[src/rtl/axis_mash_pkg.sv]
// Shared definitions for the MASH 1-1 receive-side decimator.
// Holds the width/shift derivations, the comb sequencer states and the
// legal MASH 1-1 code range.
package axis_mash_pkg;

  // A MASH 1-1 code stream only ever carries -1, 0, 1 or 2
  localparam int MASH_MIN = -1;
  localparam int MASH_MAX = 2;

  typedef enum logic [1:0] {
    ST_IDLE,
    ST_COMB,
    ST_NORM,
    ST_HOLD
  } comb_state_e;

  function automatic int log2c(input int v);
    return $clog2(v);
  endfunction

  // Integrator width: input width plus the CIC bit growth N*log2(R)
  function automatic int cic_bi(input int dac_bw, input int n_stages, input int decim);
    return dac_bw + n_stages * log2c(decim);
  endfunction

  // Right-shift that maps the CIC gain R^N onto the output word width
  function automatic int cic_shift(input int n_stages, input int decim, input int width);
    return n_stages * log2c(decim) - width;
  endfunction

endpackage

[src/rtl/axis_mash_cic_int.sv]
// One CIC integrator stage: accumulates din on every enabled cycle.
// The accumulator wraps modulo 2^BI on purpose; the combs cancel the wrap.
module axis_mash_cic_int #(
  parameter int BI = 21
) (
  input  logic                 aclk,
  input  logic                 arst,
  input  logic                 en,
  input  logic signed [BI-1:0] din,
  output logic signed [BI-1:0] q
);

  // Wrapping accumulator, advanced only on accepted input beats
  always_ff @(posedge aclk or posedge arst) begin
    if (arst) q <= '0;
    else if (en) q <= q + din;
  end

endmodule

[src/rtl/axis_mash11_decim.sv]
// MASH 1-1 code stream -> WIDTH-bit unsigned samples.
// N_STAGES wrapping integrators run at the input rate; one time-multiplexed
// comb evaluates one stage per cycle after each decimation strobe, then the
// result is scaled, saturated and held on the output stream.
// Optional build macro DECIM_ROUND_EN: round half up before the scale shift
// instead of truncating.
module axis_mash11_decim
  import axis_mash_pkg::*;
#(
  parameter int WIDTH    = 16,
  parameter int DAC_BW   = 3,
  parameter int DECIM    = 64,
  parameter int N_STAGES = 3
) (
  input  logic                     aclk,
  input  logic                     arst,
  input  logic signed [DAC_BW-1:0] s_axis_data_tdata,
  input  logic                     s_axis_data_tvalid,
  output logic                     s_axis_data_tready,
  output logic [WIDTH-1:0]         m_axis_data_tdata,
  output logic                     m_axis_data_tuser,
  output logic                     m_axis_data_tvalid,
  input  logic                     m_axis_data_tready
);

  localparam int LD = log2c(DECIM);
  localparam int BI = cic_bi(DAC_BW, N_STAGES, DECIM);
  localparam int S  = cic_shift(N_STAGES, DECIM, WIDTH);
  localparam int SR = (S >= 0) ? S : 0;
  localparam int SL = (S < 0) ? -S : 0;
  localparam int EW = BI + WIDTH + 2;
  localparam int SW = (N_STAGES > 1) ? $clog2(N_STAGES) : 1;
  localparam logic [LD-1:0] LAST = LD'(DECIM - 1);
`ifdef DECIM_ROUND_EN
  localparam int RS = (S > 0) ? S - 1 : 0;
  localparam logic signed [EW-1:0] HALF = EW'(1) <<< RS;
`endif

  // Sign-extend, optionally round, then shift the comb result to WIDTH scale
  function automatic logic signed [EW-1:0] scale(input logic signed [BI-1:0] v);
    logic signed [EW-1:0] x;
    x = {{(EW-BI){v[BI-1]}}, v};
    if (S >= 0) begin
`ifdef DECIM_ROUND_EN
      if (S > 0) x = x + HALF;
`endif
      x = x >>> SR;
    end else begin
      x = x <<< SL;
    end
    return x;
  endfunction

  // Clip to [0, 2^WIDTH-1]; MSB of the result flags a clipped sample
  function automatic logic [WIDTH:0] saturate(input logic signed [EW-1:0] x);
    if (x[EW-1]) return {1'b1, {WIDTH{1'b0}}};
    if (|x[EW-2:WIDTH]) return {1'b1, {WIDTH{1'b1}}};
    return {1'b0, x[WIDTH-1:0]};
  endfunction

  comb_state_e           state;
  logic                  rdy_p0;
  logic [LD-1:0]         phase_p0;
  logic                  busy;
  logic                  beat;
  logic                  strobe;
  logic [SW-1:0]         stg_p1;
  logic signed [BI-1:0]  comb_p1;
  logic signed [BI-1:0]  dly_p1 [N_STAGES];
  logic [WIDTH-1:0]      dout_p2;
  logic                  user_p2;
  logic                  vld_p2;
  logic signed [BI-1:0]  int_din [N_STAGES];
  logic signed [BI-1:0]  int_q   [N_STAGES];

  // A pending output only blocks the beat that would raise the next strobe;
  // a HOLD that is being drained this cycle counts as free.
  assign busy   = (state != ST_IDLE) && !((state == ST_HOLD) && m_axis_data_tready);
  assign s_axis_data_tready = rdy_p0 && !((phase_p0 == LAST) && busy);
  assign beat   = s_axis_data_tvalid && s_axis_data_tready;
  assign strobe = beat && (phase_p0 == LAST);

  // ---- stage p0: integrator chain at input rate ----
  assign int_din[0] = {{(BI-DAC_BW){s_axis_data_tdata[DAC_BW-1]}}, s_axis_data_tdata};

  for (genvar k = 0; k < N_STAGES; k++) begin : g_int
    if (k > 0) begin : g_chain
      assign int_din[k] = int_q[k-1];
    end
    axis_mash_cic_int #(.BI(BI)) u_int (
      .aclk (aclk),
      .arst (arst),
      .en   (beat),
      .din  (int_din[k]),
      .q    (int_q[k])
    );
  end

  // Input ready comes up on the first clock after reset release
  always_ff @(posedge aclk or posedge arst) begin
    if (arst) rdy_p0 <= 1'b0;
    else rdy_p0 <= 1'b1;
  end

  // Decimation phase, one step per accepted beat
  always_ff @(posedge aclk or posedge arst) begin
    if (arst) phase_p0 <= '0;
    else if (beat) phase_p0 <= phase_p0 + LD'(1);
  end

  // ---- stage p1: serial comb, stage p2: normalised output hold ----
  // Comb sequencer: latch, N comb cycles, normalise, hold until taken
  always_ff @(posedge aclk or posedge arst) begin
    if (arst) begin
      state   <= ST_IDLE;
      stg_p1  <= '0;
      comb_p1 <= '0;
      for (int k = 0; k < N_STAGES; k++) dly_p1[k] <= '0;
      dout_p2 <= '0;
      user_p2 <= 1'b0;
      vld_p2  <= 1'b0;
    end else begin
      case (state)
        ST_IDLE: begin
          if (strobe) begin
            comb_p1 <= int_q[N_STAGES-1];
            stg_p1  <= '0;
            state   <= ST_COMB;
          end
        end
        ST_COMB: begin
          comb_p1        <= comb_p1 - dly_p1[stg_p1];
          dly_p1[stg_p1] <= comb_p1;
          if (stg_p1 == SW'(N_STAGES - 1)) state <= ST_NORM;
          else stg_p1 <= stg_p1 + SW'(1);
        end
        ST_NORM: begin
          {user_p2, dout_p2} <= saturate(scale(comb_p1));
          vld_p2 <= 1'b1;
          state  <= ST_HOLD;
        end
        ST_HOLD: begin
          if (m_axis_data_tready) begin
            vld_p2 <= 1'b0;
            if (strobe) begin
              comb_p1 <= int_q[N_STAGES-1];
              stg_p1  <= '0;
              state   <= ST_COMB;
            end else begin
              state <= ST_IDLE;
            end
          end
        end
        default: state <= ST_IDLE;
      endcase
    end
  end

  assign m_axis_data_tdata  = dout_p2;
  assign m_axis_data_tuser  = user_p2;
  assign m_axis_data_tvalid = vld_p2;

endmodule

[config.mk]
export PLATFORM = ihp-sg13g2
export DESIGN_NAME = axis_mash11_decim
export DESIGN_NICKNAME = d
export VERILOG_FILES = /design/src/rtl/axis_mash_pkg.sv /design/src/rtl/axis_mash_cic_int.sv /design/src/rtl/axis_mash11_decim.sv
export SDC_FILE = /design/constraint.sdc
export NUM_CORES = 1
export LEC_CHECK = 0
export BUFFER_PORTS_ARGS = -buffer_cell sg13g2_buf_2
export CORE_MARGIN = 20
export CORE_UTILIZATION = 54
export DETAILED_ROUTE_END_ITERATION = 10
export PLACE_DENSITY = 0.87
export SLEW_MARGIN = 0
export SYNTH_ARGS = -nofsm -noshare
export SYNTH_HDL_FRONTEND = slang
export SYNTH_HIERARCHICAL = 1
export SYNTH_SLANG_ARGS = --single-unit
[constraint.sdc]
create_clock -name aclk -period 2.8 [get_ports aclk]
set_clock_uncertainty 0.2 [all_clocks]
set_input_delay 0.56 -clock aclk [delete_from_list [all_inputs] [get_ports aclk]]
set_output_delay 0.56 -clock aclk [all_outputs]
set_load 0.02 [all_outputs]
After elaboration in Yosys (flattened, before gate mapping). Index checks and enable logic that the tools add are counted. Widths: inputs -> output; s select.

Register bits after elaboration: 176. Output and inout port bits: 19.

Add/sub/neg operators: 6. Order comparisons: 2. Equality and inequality tests: 9. Multiplexer cells: 29. Bitwise operators: 1. Reductions and logical operators: 18.

Operators by type and width (number): $mux 21 (5); $mux 17 (4); $bwmux 63 (1); $pmux 21 s3 (1); $add 21x21->21 (2); $bmux 21 s2 (1); $demux 21 s2 (1); $add 21x3->21 (1); $sub 21x21->21 (1); $mux 2 (6); $ne 2x2->1 const B (4); $pmux 2 s4 (1); $logic_and 1x1->1 (7); $mux 1 (7); $add 6x1->6 const B (1); $eq 2x2->1 const B (3); $eq 6x6->1 const B (1); $pmux 2 s3 (1); $reduce_and 3->1 (2); $reduce_and 2->1 (2); $reduce_bool 2->1 (2); $ge 3x3->1 const B (1); $lt 3x1->1 const B (1); $not 2->3 (1); other kinds (7) (8).

Longest topological paths before layout. Gate-level depths: netlist of the first run.

Depth after elaboration: 12. Depth in mapped cells: 17. Mapped depth without buffers: 13.

Hierarchy. The synthesis of the first run kept the hierarchy.

Modules (own cells, without submodules): axis_mash11_decim (instances 1, cells each 674, area an instance 11288.3 um2, seq. area each 5535.7 um2); axis_mash_cic_int (instances 3, cells each 240, area an instance 3165.9 um2, seq. area each 1028.8 um2).

Worst setup path before layout of the first run. OpenSTA, ideal clock, no wires.

Path kind: register -> register. From: register stg_p1[1]. To: register comb_p1[19]. Data arrival time: 2.236 ns. Data required time: 2.465 ns. Slack: 0.230 ns. Stages on the path, launching flop included: 17. Path buffers: 3. Period minus slack after synthesis: 2.570 ns. Cell sequence: dfrbpq_1 mux2_1 mux2_1 buf_1 nor4_1 or3_1 a221oi_1 or4_1 a221oi_1 or3_1 a21o_1 buf_4 and4_1 or4_1 buf_4 mux2_1 nor4_2.

Longest elaborated chain between the ends: 6.

Ends and longest elaborated chain: from (decl) (line axis_mash11_decim.sv:67) `logic [SW-1:0] stg_p1;`; from (signal assigned) (line axis_mash11_decim.sv:135) `else stg_p1 <= stg_p1 + SW'(1);`; $not 2->3 (not written as such) (line axis_mash11_decim.sv:132) `comb_p1 <= comb_p1 - dly_p1[stg_p1];`; $bmux 21 s2 (line axis_mash11_decim.sv:132); $mux 21 (not written as such) (2 in a row) (line axis_mash11_decim.sv:132); $sub 21x21->21 (line axis_mash11_decim.sv:132); $pmux 21 s3 (line axis_mash11_decim.sv:123) `case (state)`; to (signal assigned) (line axis_mash11_decim.sv:126) `comb_p1 <= int_q[N_STAGES-1];`; to (signal assigned) (line axis_mash11_decim.sv:132); to (signal assigned) (line axis_mash11_decim.sv:146) `comb_p1 <= int_q[N_STAGES-1];`; to (decl) (line axis_mash11_decim.sv:68) `logic signed [BI-1:0] comb_p1;`.

Every way passes these cells. The select of a mux whose other input is x is not followed. A chain may end at the register's enable or synchronous reset.

Worst setup path after layout of the first run. Same ends and word-level chain as after synthesis.

==> reports/results.tsv, run 1 <==
stage	metric	value	unit
worst_setup_path	slowest CP cell	or4_1	
synthesis	Synth Instances	1394	
clocking	Num CTS Buffers	49	
global_routing	antenna violations before repair	0	
worst_setup_path	CP bufs+invs	1	
timing	min Tclk post-route	2753	ps
layout	P&R area growth vs syn	11.57	%
routing	initial drt markers	681	
layout	Layout Nets	1564	
min_path	Hold Path Origin	g_int[2].u_int/q[20]	
worst_setup_path	worst flop-to-flop path startpoint	stg_p1[1]	
layout	Multi-input gate area	11050	sq um
worst_setup_path	critical register-to-register path endpoint	comb_p1[19]	
layout	Fillers	1792	
clocking	worst-skew pair later-pin latency	380	ps
synthesis	Synth Cell Area	20790	sq um
timing	final hold violations	0	
routing	total number of vias	10334	
routing	drt wl/cell	23.17	um
synthesis	Post-synth top flop	dfrbpq_1	
worst_setup_path	worst r2r path cells	14	
clocking	Bufs on Longest Clock Path	3	
floorplanning	Initial Util	0.5506	
routing	drt pass-1 iters	5	
timing	Fmax achieved	0.3632	GHz
synthesis	top cell type's share of synthesized area	0.4148	
place	Detail Placement HPWL	26880	um
routing	routed vias/inst	6.578	
worst_setup_path	Setup crit end kind	register	
synthesis	Compound-Gate Fraction of Synth Area	0.1532	
synthesis	count leader, synth	dfrbpq_1	
worst_setup_path	crit-path max cell delay	230	ps
timing	RSZ-0062 raised after global routing	true	
place	buffers added on ports	25	
timing	relative slew slack	0.8038	
synthesis	largest family of logic cells by synthesized area	simple AND/OR/NAND/NOR gates	
synthesis	synthesized flop and latch total	176	
worst_setup_path	CP required	2830	ps
global_routing	number of global-route vias before repair	9880	
clocking	CTS H-Tree Depth	5	
floorplanning	Cell Rows	51	
worst_setup_path	Worst path depth	14	
min_path	Hold Crit Endpoint	g_int[2].u_int/q[20]	
worst_setup_path	Top delay family on crit path	simple AND/OR/NAND/NOR gates	
floorplanning	io pins	26	
global_routing	largest net degree at the start of global routing	17	
layout	Ant. Diodes	0	
min_path	hold path cells	1	
worst_setup_path	Reg2Reg Setup Slack	50	ps
synthesis	Syn Nets	1401	
worst_setup_path	cell chain of the critical path	buf_8, nor2b_2, a22oi_1, a22oi_1, nand3_1, a221oi_1, or4_1, a221oi_1, or3_1, a21o_2, and4_1, or4_1, mux2_1, nor4_2	
synthesis	sequential share of the synthesized area	0.4148	
place	pre-CTS setup slack	-35.38	ps
synthesis	Yosys cell types	38	
floorplanning	DIE AREA	55790	sq um
synthesis	Synth area leader	dfrbpq_1	
synthesis	XOR/XNOR Fraction of Synth Area	0.09218	
layout	Reg area	8626	sq um
global_routing	first-pass GRT wire length	58980	um
worst_setup_path	crit start category	register	
floorplanning	Core Footprint	37750	sq um
worst_setup_path	critical path class	reg2reg	
status	status	finished, violations left	
layout	layout cell share with drive strength beyond 1	0.07766	
synthesis	Ys Warns	6	
timing	final worst slack	46.69	ps
layout	Layout Utilization	0.6143	
global_routing	GRT Util Overall	0.08534	
timing	Tcrit/Tclk final	0.9833	
place	Final GP Congestion	0.4822	
min_path	HP Class	reg2reg	
worst_setup_path	CP max FO	8	
routing	post-route ant nets	0	
floorplanning	Die Wd	236.2	um
clocking	Clock Pin Slew Worst Setup and Hold Paths	30	ps
clocking	Clock Tree Root	buf_8	
worst_setup_path	WP data arrival	2790	ps
timing	hold slack	78.77	ps
synthesis	post-synthesis mux area share	0.05325	
clocking	CTS tree	done	
clocking	CTS sink cnt	176	
flow_run	max-cap violations	0	
timing	Setup Viol. Count Final	0	
synthesis	synth top area cells	dfrbpq_1, xnor2_1, o21ai_1	
status	failing checks	fanout limit	
timing	max-fanout violation count	1	
floorplanning	Die Y	236.2	um
timing	max-slew violation count	0	
global_routing	grt ovf	0	
timing	Slew @ Worst Pin	491.8	ps
routing	DRC viols	0	
synthesis	syn_area_per_cell	14.91	sq um
floorplanning	tap cells	0	
synthesis	simple-gate area share of the yosys netlist	0.2312	
synthesis	top cells by count, synth	dfrbpq_1, nand2_1, o21ai_1	
routing	Routed WL	36400	um
cell usage in the layout, fill, tap and decap left out, types with 40 or more instances in the layout:
cell,instances
a21oi_1,74
buf_1,162
dfrbpq_1,174
inv_1,80
mux2_1,58
nand2_1,174
nand3_1,63
nor2_1,130
nor3_1,54
o21ai_1,145
xnor2_1,92
xor2_1,40
what timing repair did:
item	CTS	global route
setup buffers	3	20
pin swaps	4	21
endpoints found under the setup margin	3	8
hold buffers	0	0
resized for setup	0	15
worst register-to-register path: cells and delay by family, from the launching register on:
kind / cells / stage delay, ps
AO/OA/AOI/OAI: 5 / 830
buffers and inverters: 1 / 90
flip-flops: 1 / 200
multiplexers: 1 / 150
AND/OR/NAND/NOR: 7 / 1140
registers in the layout, indices dropped and copies added, names as in the netlist:
register / cells
state: 2
g_int.u_int/q: 63
phase_p0: 6
m_axis_data_tuser: 1
rdy_p0: 1
m_axis_data_tdata: 16
stg_p1: 2
dly_p1: 63
comb_p1: 21
m_axis_data_tvalid: 1
stage by stage:
| step | area [sq um] | TNS, ps | instances |
|---|---|---|---|
| floorplan | 20790 | 0 | 1394 |
| global placement | 21350 | 0 | 1483 |
| detailed placement | 21350 | -66.09 | 1483 |
| CTS | 22960 | 0 | 1551 |
| global route | 23190 | -378.0 | 1571 |
| finish | 23190 | 0 | 1571 |
cell families (layout without fill, tap and decap cells):
| kind of cell | Yosys count | in the layout |
|---|---|---|
| DFF | 176 | 176 |
| AOI/OAI and AO/OA | 316 | 316 |
| and+or+nand+nor | 557 | 557 |
| muxes | 61 | 61 |
| other | 1 | 1 |
| xor gates and xnor gates | 132 | 132 |
| buffers and inverters | 151 | 328 |
metal layers:
layer,vias up,wire length (um),GRT usage
Metal1,5265,-,-
Metal2,4607,18890,0.2200
Metal3,453,14960,0.1283
Metal4,9,2467,0.002916
Metal5,-,82,0.0004380
final cells by class:
cell class	count	share of cell area
clock buffer	49	0.06486
inverter	66	0.01565
clock inverter	16	0.003755
tie	1	0.0003129
multi-input combinational	1066	0.4766
timing repair buffer	197	0.06689
sequential	176	0.3719
how the worst max path moves through the flow:
| stage | slack, ps | startpoint | endpoint |
|---|---|---|---|
| 5_1_grt | -130 | stg_p1[1] | comb_p1[19] |
| 3_5_place_dp | -40 | s_axis_data_tdata[2] | g_int[0].u_int/q[20] |
| 6_report | 50 | stg_p1[1] | comb_p1[19] |
| 4_1_cts | 20 | stg_p1[1] | comb_p1[19] |
| 3_3_place_gp | 80 | s_axis_data_tdata[2] | g_int[0].u_int/q[20] |
| 2_1_floorplan | 230 | stg_p1[1] | comb_p1[19] |
Power of run 1 is not shown: default switching activity piles up to over one toggle a cycle in this logic, so the estimate is an artifact.
==> run 2, diff against run 1 <==
--- a/config.mk
+++ b/config.mk
@@ -9,7 +9,8 @@
 export CORE_MARGIN = 20
 export CORE_UTILIZATION = 54
 export DETAILED_ROUTE_END_ITERATION = 10
-export PLACE_DENSITY = 0.87
+export MAX_ROUTING_LAYER = Metal4
+export PLACE_DENSITY = 0.76
 export SLEW_MARGIN = 0
 export SYNTH_ARGS = -nofsm -noshare
 export SYNTH_HDL_FRONTEND = slang
==> run 2 against run 1 <==
  * The flow still finishes with violations (fanout limit)
  * Setup slack gained 6.2 ps
  * First-iteration DRC count decreased by 27%
  * Fmax up 0.22%
  * Sequential cell count is the same
  * Final area increased by 0.20%
  * Sequential share of layout area down 0.075 points
  * Global-route usage grew 3.1 points
  * Critical path depth rose by 2
  * Hold slack lost 1.2 ps
  * Die area did not move
  * Critical path type unchanged
  * Critical endpoint unchanged
==> reports/results.tsv, run 2 (synthesized netlist as in run 1, its figures left out) <==
stage	metric	value	unit	change
status	status	finished, violations left		
status	failing checks	fanout limit		
timing	Setup Viol. Count Final	0		unchanged
floorplanning	tap cells	0		unchanged
routing	DRC viols	0		unchanged
worst_setup_path	worst r2r path cells	16		+2
floorplanning	Core Footprint	37750	sq um	unchanged
layout	Fillers	1897		+5.9%
layout	Multi-input gate area	11060	sq um	about the same
min_path	Hold Path Origin	g_int[2].u_int/q[20]		
floorplanning	Die Y	236.2	um	unchanged
global_routing	largest net degree at the start of global routing	17		unchanged
global_routing	number of global-route vias before repair	9933		+0.54%
worst_setup_path	crit-path max cell delay	220	ps	about the same
clocking	CTS H-Tree Depth	5		unchanged
routing	Routed WL	35090	um	-3.6%
worst_setup_path	crit start category	register		
worst_setup_path	CP max FO	8		unchanged
worst_setup_path	Setup crit end kind	register		
timing	min Tclk post-route	2747	ps	-6.152 ps
timing	Tcrit/Tclk final	0.9811		-0.002197
min_path	Hold Crit Endpoint	g_int[2].u_int/q[20]		
layout	P&R area growth vs syn	11.79	%	
routing	initial drt markers	497		-27%
routing	drt wl/cell	22.22	um	-4.1%
global_routing	antenna violations before repair	0		unchanged
global_routing	grt ovf	0		unchanged
timing	max-fanout violation count	1		unchanged
layout	final instance area	23240	sq um	+0.20%
worst_setup_path	most frequent CP cell	mux2_1		
worst_setup_path	CP bufs+invs	3		+2
clocking	worst-skew pair later-pin latency	380	ps	about the same
place	Final GP Congestion	0.5904		+22%
timing	RSZ-0062 raised after global routing	true		
floorplanning	Die Wd	236.2	um	unchanged
worst_setup_path	slowest CP cell	or4_1		
worst_setup_path	critical path class	reg2reg		
clocking	Bufs on Longest Clock Path	3		unchanged
flow_run	max-cap violations	0		unchanged
routing	wire length on Metal3	14930	um	-0.19%
timing	final worst slack	52.84	ps	+6.152 ps
floorplanning	Initial Util	0.5506		unchanged
timing	final hold violations	0		unchanged
min_path	hold path cells	1		unchanged
floorplanning	DIE AREA	55790	sq um	unchanged
clocking	Clock Tree Root	buf_8		
layout	layout cell share with drive strength beyond 1	0.08106		+0.003406
routing	post-route ant nets	0		unchanged
floorplanning	Cell Rows	51		unchanged
place	buffers added on ports	25		unchanged
worst_setup_path	WP data arrival	2780	ps	about the same
timing	setup TNS	0	ps	unchanged
floorplanning	io pins	26		unchanged
worst_setup_path	CP required	2830	ps	about the same
place	Placed Area	21390	sq um	+0.16%
layout	most frequent cells in the layout	nand2_1, dfrbpq_1, buf_1		
layout	Layout Nets	1572		+0.51%
routing	routed vias/inst	6.332		-3.7%
timing	max-slew violation count	0		unchanged
layout	Ant. Diodes	0		unchanged
timing	Slew @ Worst Pin	556.0	ps	+64.18 ps
worst_setup_path	critical register-to-register path endpoint	comb_p1[19]		
routing	wire length on Metal4	1163	um	-53%
worst_setup_path	Top delay family on crit path	simple AND/OR/NAND/NOR gates		
worst_setup_path	worst flop-to-flop path startpoint	stg_p1[1]		
clocking	Num CTS Buffers	49		unchanged
clocking	CTS tree	done		
global_routing	GRT Util Overall	0.1159		+0.03053
worst_setup_path	Reg2Reg Setup Slack	50	ps	about the same
timing	Fmax achieved	0.3640	GHz	+0.22%
global_routing	first-pass GRT wire length	58280	um	-1.2%
min_path	HP Class	reg2reg		
layout	Reg area	8626	sq um	unchanged
routing	total number of vias	9999		-3.2%
worst_setup_path	cell chain of the critical path	buf_8, mux2_1, mux2_1, a22oi_1, a221oi_1, buf_2, and2_1, or4_1, a221oi_1, buf_2, or3_1, a21o_1, and4_1, or4_1, mux2_1, nor4_2		
clocking	CTS sink cnt	176		unchanged
routing	drt pass-1 iters	6		+1
place	pre-CTS setup slack	-60.83	ps	-25.45 ps
timing	relative slew slack	0.7782		-0.02560
routing	DRT Metal2 WL	19000	um	+0.53%
clocking	hold_buf cts	0		unchanged
layout	biggest regs	dly_p1 x63, g_int.u_int/q x63, comb_p1 x21		
place	Detail Placement HPWL	26450	um	-1.6%
timing	hold slack	77.54	ps	-1.234 ps
clocking	Clock Pin Slew Worst Setup and Hold Paths	30	ps	about the same
[run 2: cell count changes in the layout (fill, tap and decap cells not counted), sizes merged]
cell  before  now
buf      246  254
[run 2: layout make-up]
type,count,share of cell area
clock inverter,16,0.003748
timing repair buffer,205,0.06863
multi-input combinational,1066,0.4759
inverter,66,0.01554
tie,1,0.0003123
sequential,176,0.3712
clock buffer,49,0.06473
[run 2: how the worst max path moves through the flow]
stage	start	endpoint	slack [ps]	cells after the start
floorplan	stg_p1[1]	comb_p1[19]	230	16
global placement	s_axis_data_tdata[2]	g_int[0].u_int/q[20]	40	15
detailed placement	s_axis_data_tdata[2]	g_int[0].u_int/q[20]	-60	15
CTS	stg_p1[1]	comb_p1[19]	30	17
global route	stg_p1[1]	comb_p1[19]	-60	16
finish	stg_p1[1]	comb_p1[19]	50	16
[run 2: layer usage]
layer / track usage / vias to the layer above / share of wire
Metal3: 0.1288 / 251 / 0.43
Metal1: - / 5288 / -
Metal2: 0.2151 / 4460 / 0.54
Metal4: 0.0002364 / 0 / 0.033
Metal5: - / - / 0
[run 2: worst register-to-register path, delay by kind of cell, from the launching register on]
kind	cells	stage delay (ps)
AO/OA/AOI/OAI	4	510
flip-flops	1	210
buffers and inverters	3	350
multiplexers	3	510
AND/OR/NAND/NOR	6	820
[run 2: timing repair]
item / CTS / global route
endpoints found under the hold margin: 0 / 0
pin swaps: 4 / 24
resized for setup: 0 / 14
endpoints found under the setup margin: 4 / 9
setup buffers: 6 / 20
[run 2: metrics by stage]
step	utilization	instances
3_5_place_dp	0.5665	1488
3_3_place_gp	0.5665	1488
6_report	0.6155	1579
5_1_grt	0.6155	1579
2_1_floorplan	-	1394
4_1_cts	0.6099	1559
Power of run 2 is left out for the same reason.
==> run 3, diff against run 2 <==
--- a/config.mk
+++ b/config.mk
@@ -9,7 +9,6 @@
 export CORE_MARGIN = 20
 export CORE_UTILIZATION = 54
 export DETAILED_ROUTE_END_ITERATION = 10
-export MAX_ROUTING_LAYER = Metal4
 export PLACE_DENSITY = 0.76
 export SLEW_MARGIN = 0
 export SYNTH_ARGS = -nofsm -noshare
==> run 3 against run 2 <==
  * The flow still finishes with violations (fanout limit)
  * Setup slack got worse by 4.1 ps
  * Final area did not move
  * Sequential cell count did not move
  * Cell count did not move
  * Critical path depth did not move
  * First-iteration DRC count rose by 4.4%
  * Via count fell by 0.25%
  * Core utilization did not move
  * Wire length barely moved
  * Hold slack barely moved
  * Global-route usage fell by 3.2 points
  * Critical path type unchanged
==> reports/results.tsv, run 3 (synthesized netlist as in run 1, its figures left out) <==
stage	metric	value	unit	change
timing	relative slew slack	0.7821		+0.003894
clocking	CTS tree	done		
min_path	HP Class	reg2reg		
worst_setup_path	critical register-to-register path endpoint	comb_p1[19]		
worst_setup_path	Top delay family on crit path	simple AND/OR/NAND/NOR gates		
place	Final GP Congestion	0.4807		-19%
worst_setup_path	most frequent CP cell	mux2_1		
timing	RSZ-0062 raised after global routing	true		
place	Detail Placement HPWL	26450	um	unchanged
worst_setup_path	cell chain of the critical path	buf_8, mux2_1, mux2_1, a22oi_1, a221oi_1, buf_2, and2_1, or4_1, a221oi_1, buf_2, or3_1, a21o_1, and4_1, or4_1, mux2_1, nor4_2		
layout	biggest regs	dly_p1 x63, g_int.u_int/q x63, comb_p1 x21		
status	status	finished, violations left		
timing	Slew @ Worst Pin	546.3	ps	-9.764 ps
routing	DRC viols	0		unchanged
worst_setup_path	CP required	2830	ps	about the same
timing	final hold violations	0		unchanged
worst_setup_path	worst flop-to-flop path startpoint	stg_p1[1]		
timing	setup TNS	0	ps	unchanged
worst_setup_path	critical path class	reg2reg		
global_routing	number of global-route vias before repair	9872		-0.61%
global_routing	first-pass GRT wire length	58210	um	-0.11%
min_path	Hold Crit Endpoint	g_int[2].u_int/q[20]		
timing	Setup Viol. Count Final	0		unchanged
layout	Multi-input gate area	11060	sq um	unchanged
worst_setup_path	slowest CP cell	or4_1		
worst_setup_path	CP bufs+invs	3		unchanged
timing	Tcrit/Tclk final	0.9826		+0.001474
global_routing	grt ovf	0		unchanged
layout	P&R area growth vs syn	11.79	%	unchanged
clocking	CTS sink cnt	176		unchanged
clocking	Bufs on Longest Clock Path	3		unchanged
layout	most frequent cells in the layout	nand2_1, dfrbpq_1, buf_1		
clocking	Clock Tree Root	buf_8		
timing	min Tclk post-route	2751	ps	+4.128 ps
floorplanning	Die Wd	236.2	um	unchanged
worst_setup_path	Setup crit end kind	register		
place	buffers added on ports	25		unchanged
worst_setup_path	crit-path max cell delay	220	ps	about the same
worst_setup_path	Reg2Reg Setup Slack	50	ps	about the same
layout	Layout Nets	1572		unchanged
min_path	hold path cells	1		unchanged
global_routing	largest net degree at the start of global routing	17		unchanged
global_routing	GRT Util Overall	0.08368		-0.03219
worst_setup_path	worst r2r path cells	16		unchanged
routing	Routed WL	35080	um	about the same
worst_setup_path	WP data arrival	2780	ps	about the same
floorplanning	Initial Util	0.5506		unchanged
floorplanning	DIE AREA	55790	sq um	unchanged
layout	Ant. Diodes	0		unchanged
worst_setup_path	crit start category	register		
layout	Reg area	8626	sq um	unchanged
routing	routed vias/inst	6.317		-0.25%
timing	Fmax achieved	0.3635	GHz	-0.15%
floorplanning	Cell Rows	51		unchanged
floorplanning	Core Footprint	37750	sq um	unchanged
status	failing checks	fanout limit		
worst_setup_path	CP max FO	8		unchanged
routing	drt pass-1 iters	5		-1
clocking	worst-skew pair later-pin latency	380	ps	about the same
timing	max-fanout violation count	1		unchanged
routing	drt wl/cell	22.22	um	about the same
routing	total number of vias	9974		-0.25%
clocking	CTS H-Tree Depth	5		unchanged
timing	hold slack	77.44	ps	-0.1031 ps
min_path	Hold Path Origin	g_int[2].u_int/q[20]		
routing	initial drt markers	519		+4.4%
floorplanning	tap cells	0		unchanged
clocking	Clock Pin Slew Worst Setup and Hold Paths	30	ps	about the same
timing	max-slew violation count	0		unchanged
layout	layout cell share with drive strength beyond 1	0.08106		unchanged
floorplanning	io pins	26		unchanged
flow_run	max-cap violations	0		unchanged
clocking	hold_buf cts	0		unchanged
clocking	Num CTS Buffers	49		unchanged
routing	post-route ant nets	0		unchanged
global_routing	antenna violations before repair	0		unchanged
floorplanning	Die Y	236.2	um	unchanged
layout	Fillers	1897		unchanged
==> run 3: layout make-up <==
type                            instances  share of cell area
Clock inverter                         16            0.003748
Multi-Input combinational cell       1066              0.4759
Timing Repair Buffer                  205             0.06863
Sequential cell                       176              0.3712
Tie cell                                1           0.0003123
Inverter                               66             0.01554
Clock buffer                           49             0.06473
==> run 3: worst register-to-register path, delay by kind of cell, from the launching register on <==
| kind | cells | stage delay, ps |
|---|---|---|
| AOI/OAI and AO/OA | 4 | 520 |
| and+or+nand+nor | 6 | 820 |
| muxes | 3 | 510 |
| DFF | 1 | 210 |
| buffers and inverters | 3 | 350 |
==> run 3: timing repair <==
action	in CTS	in global routing
pin swaps	4	24
endpoints found under the setup margin	4	9
cloned	0	0
resized for setup	0	14
setup buffers	6	20
==> run 3: how the worst max path moves through the flow <==
| stage | endpoint | depth (start not counted) | startpoint |
|---|---|---|---|
| 2_1_floorplan | comb_p1[19] | 16 | stg_p1[1] |
| 3_3_place_gp | g_int[0].u_int/q[20] | 15 | s_axis_data_tdata[2] |
| 3_5_place_dp | g_int[0].u_int/q[20] | 15 | s_axis_data_tdata[2] |
| 4_1_cts | comb_p1[19] | 17 | stg_p1[1] |
| 5_1_grt | comb_p1[19] | 16 | stg_p1[1] |
| 6_report | comb_p1[19] | 16 | stg_p1[1] |
==> run 3: per-stage QoR <==
stage,setup WS [ps],cell area [sq um],util,std cells
3_3_place_gp,43.42,21390,0.5665,1488
6_report,48.71,23240,0.6155,1579
3_5_place_dp,-60.83,21390,0.5665,1488
4_1_cts,27.46,23020,0.6099,1559
5_1_grt,-60.74,23240,0.6155,1579
2_1_floorplan,229.5,20790,-,1394
==> run 3: layer usage <==
layer | wire [um] | global-route usage | vias to the layer above
Metal2 | 18880 | 0.2151 | 4437
Metal5 | 0 | 0 | -
Metal1 | - | - | 5284
Metal4 | 1295 | 0.0002364 | 0
Metal3 | 14910 | 0.1287 | 253
Power of run 3 is left out for the same reason.
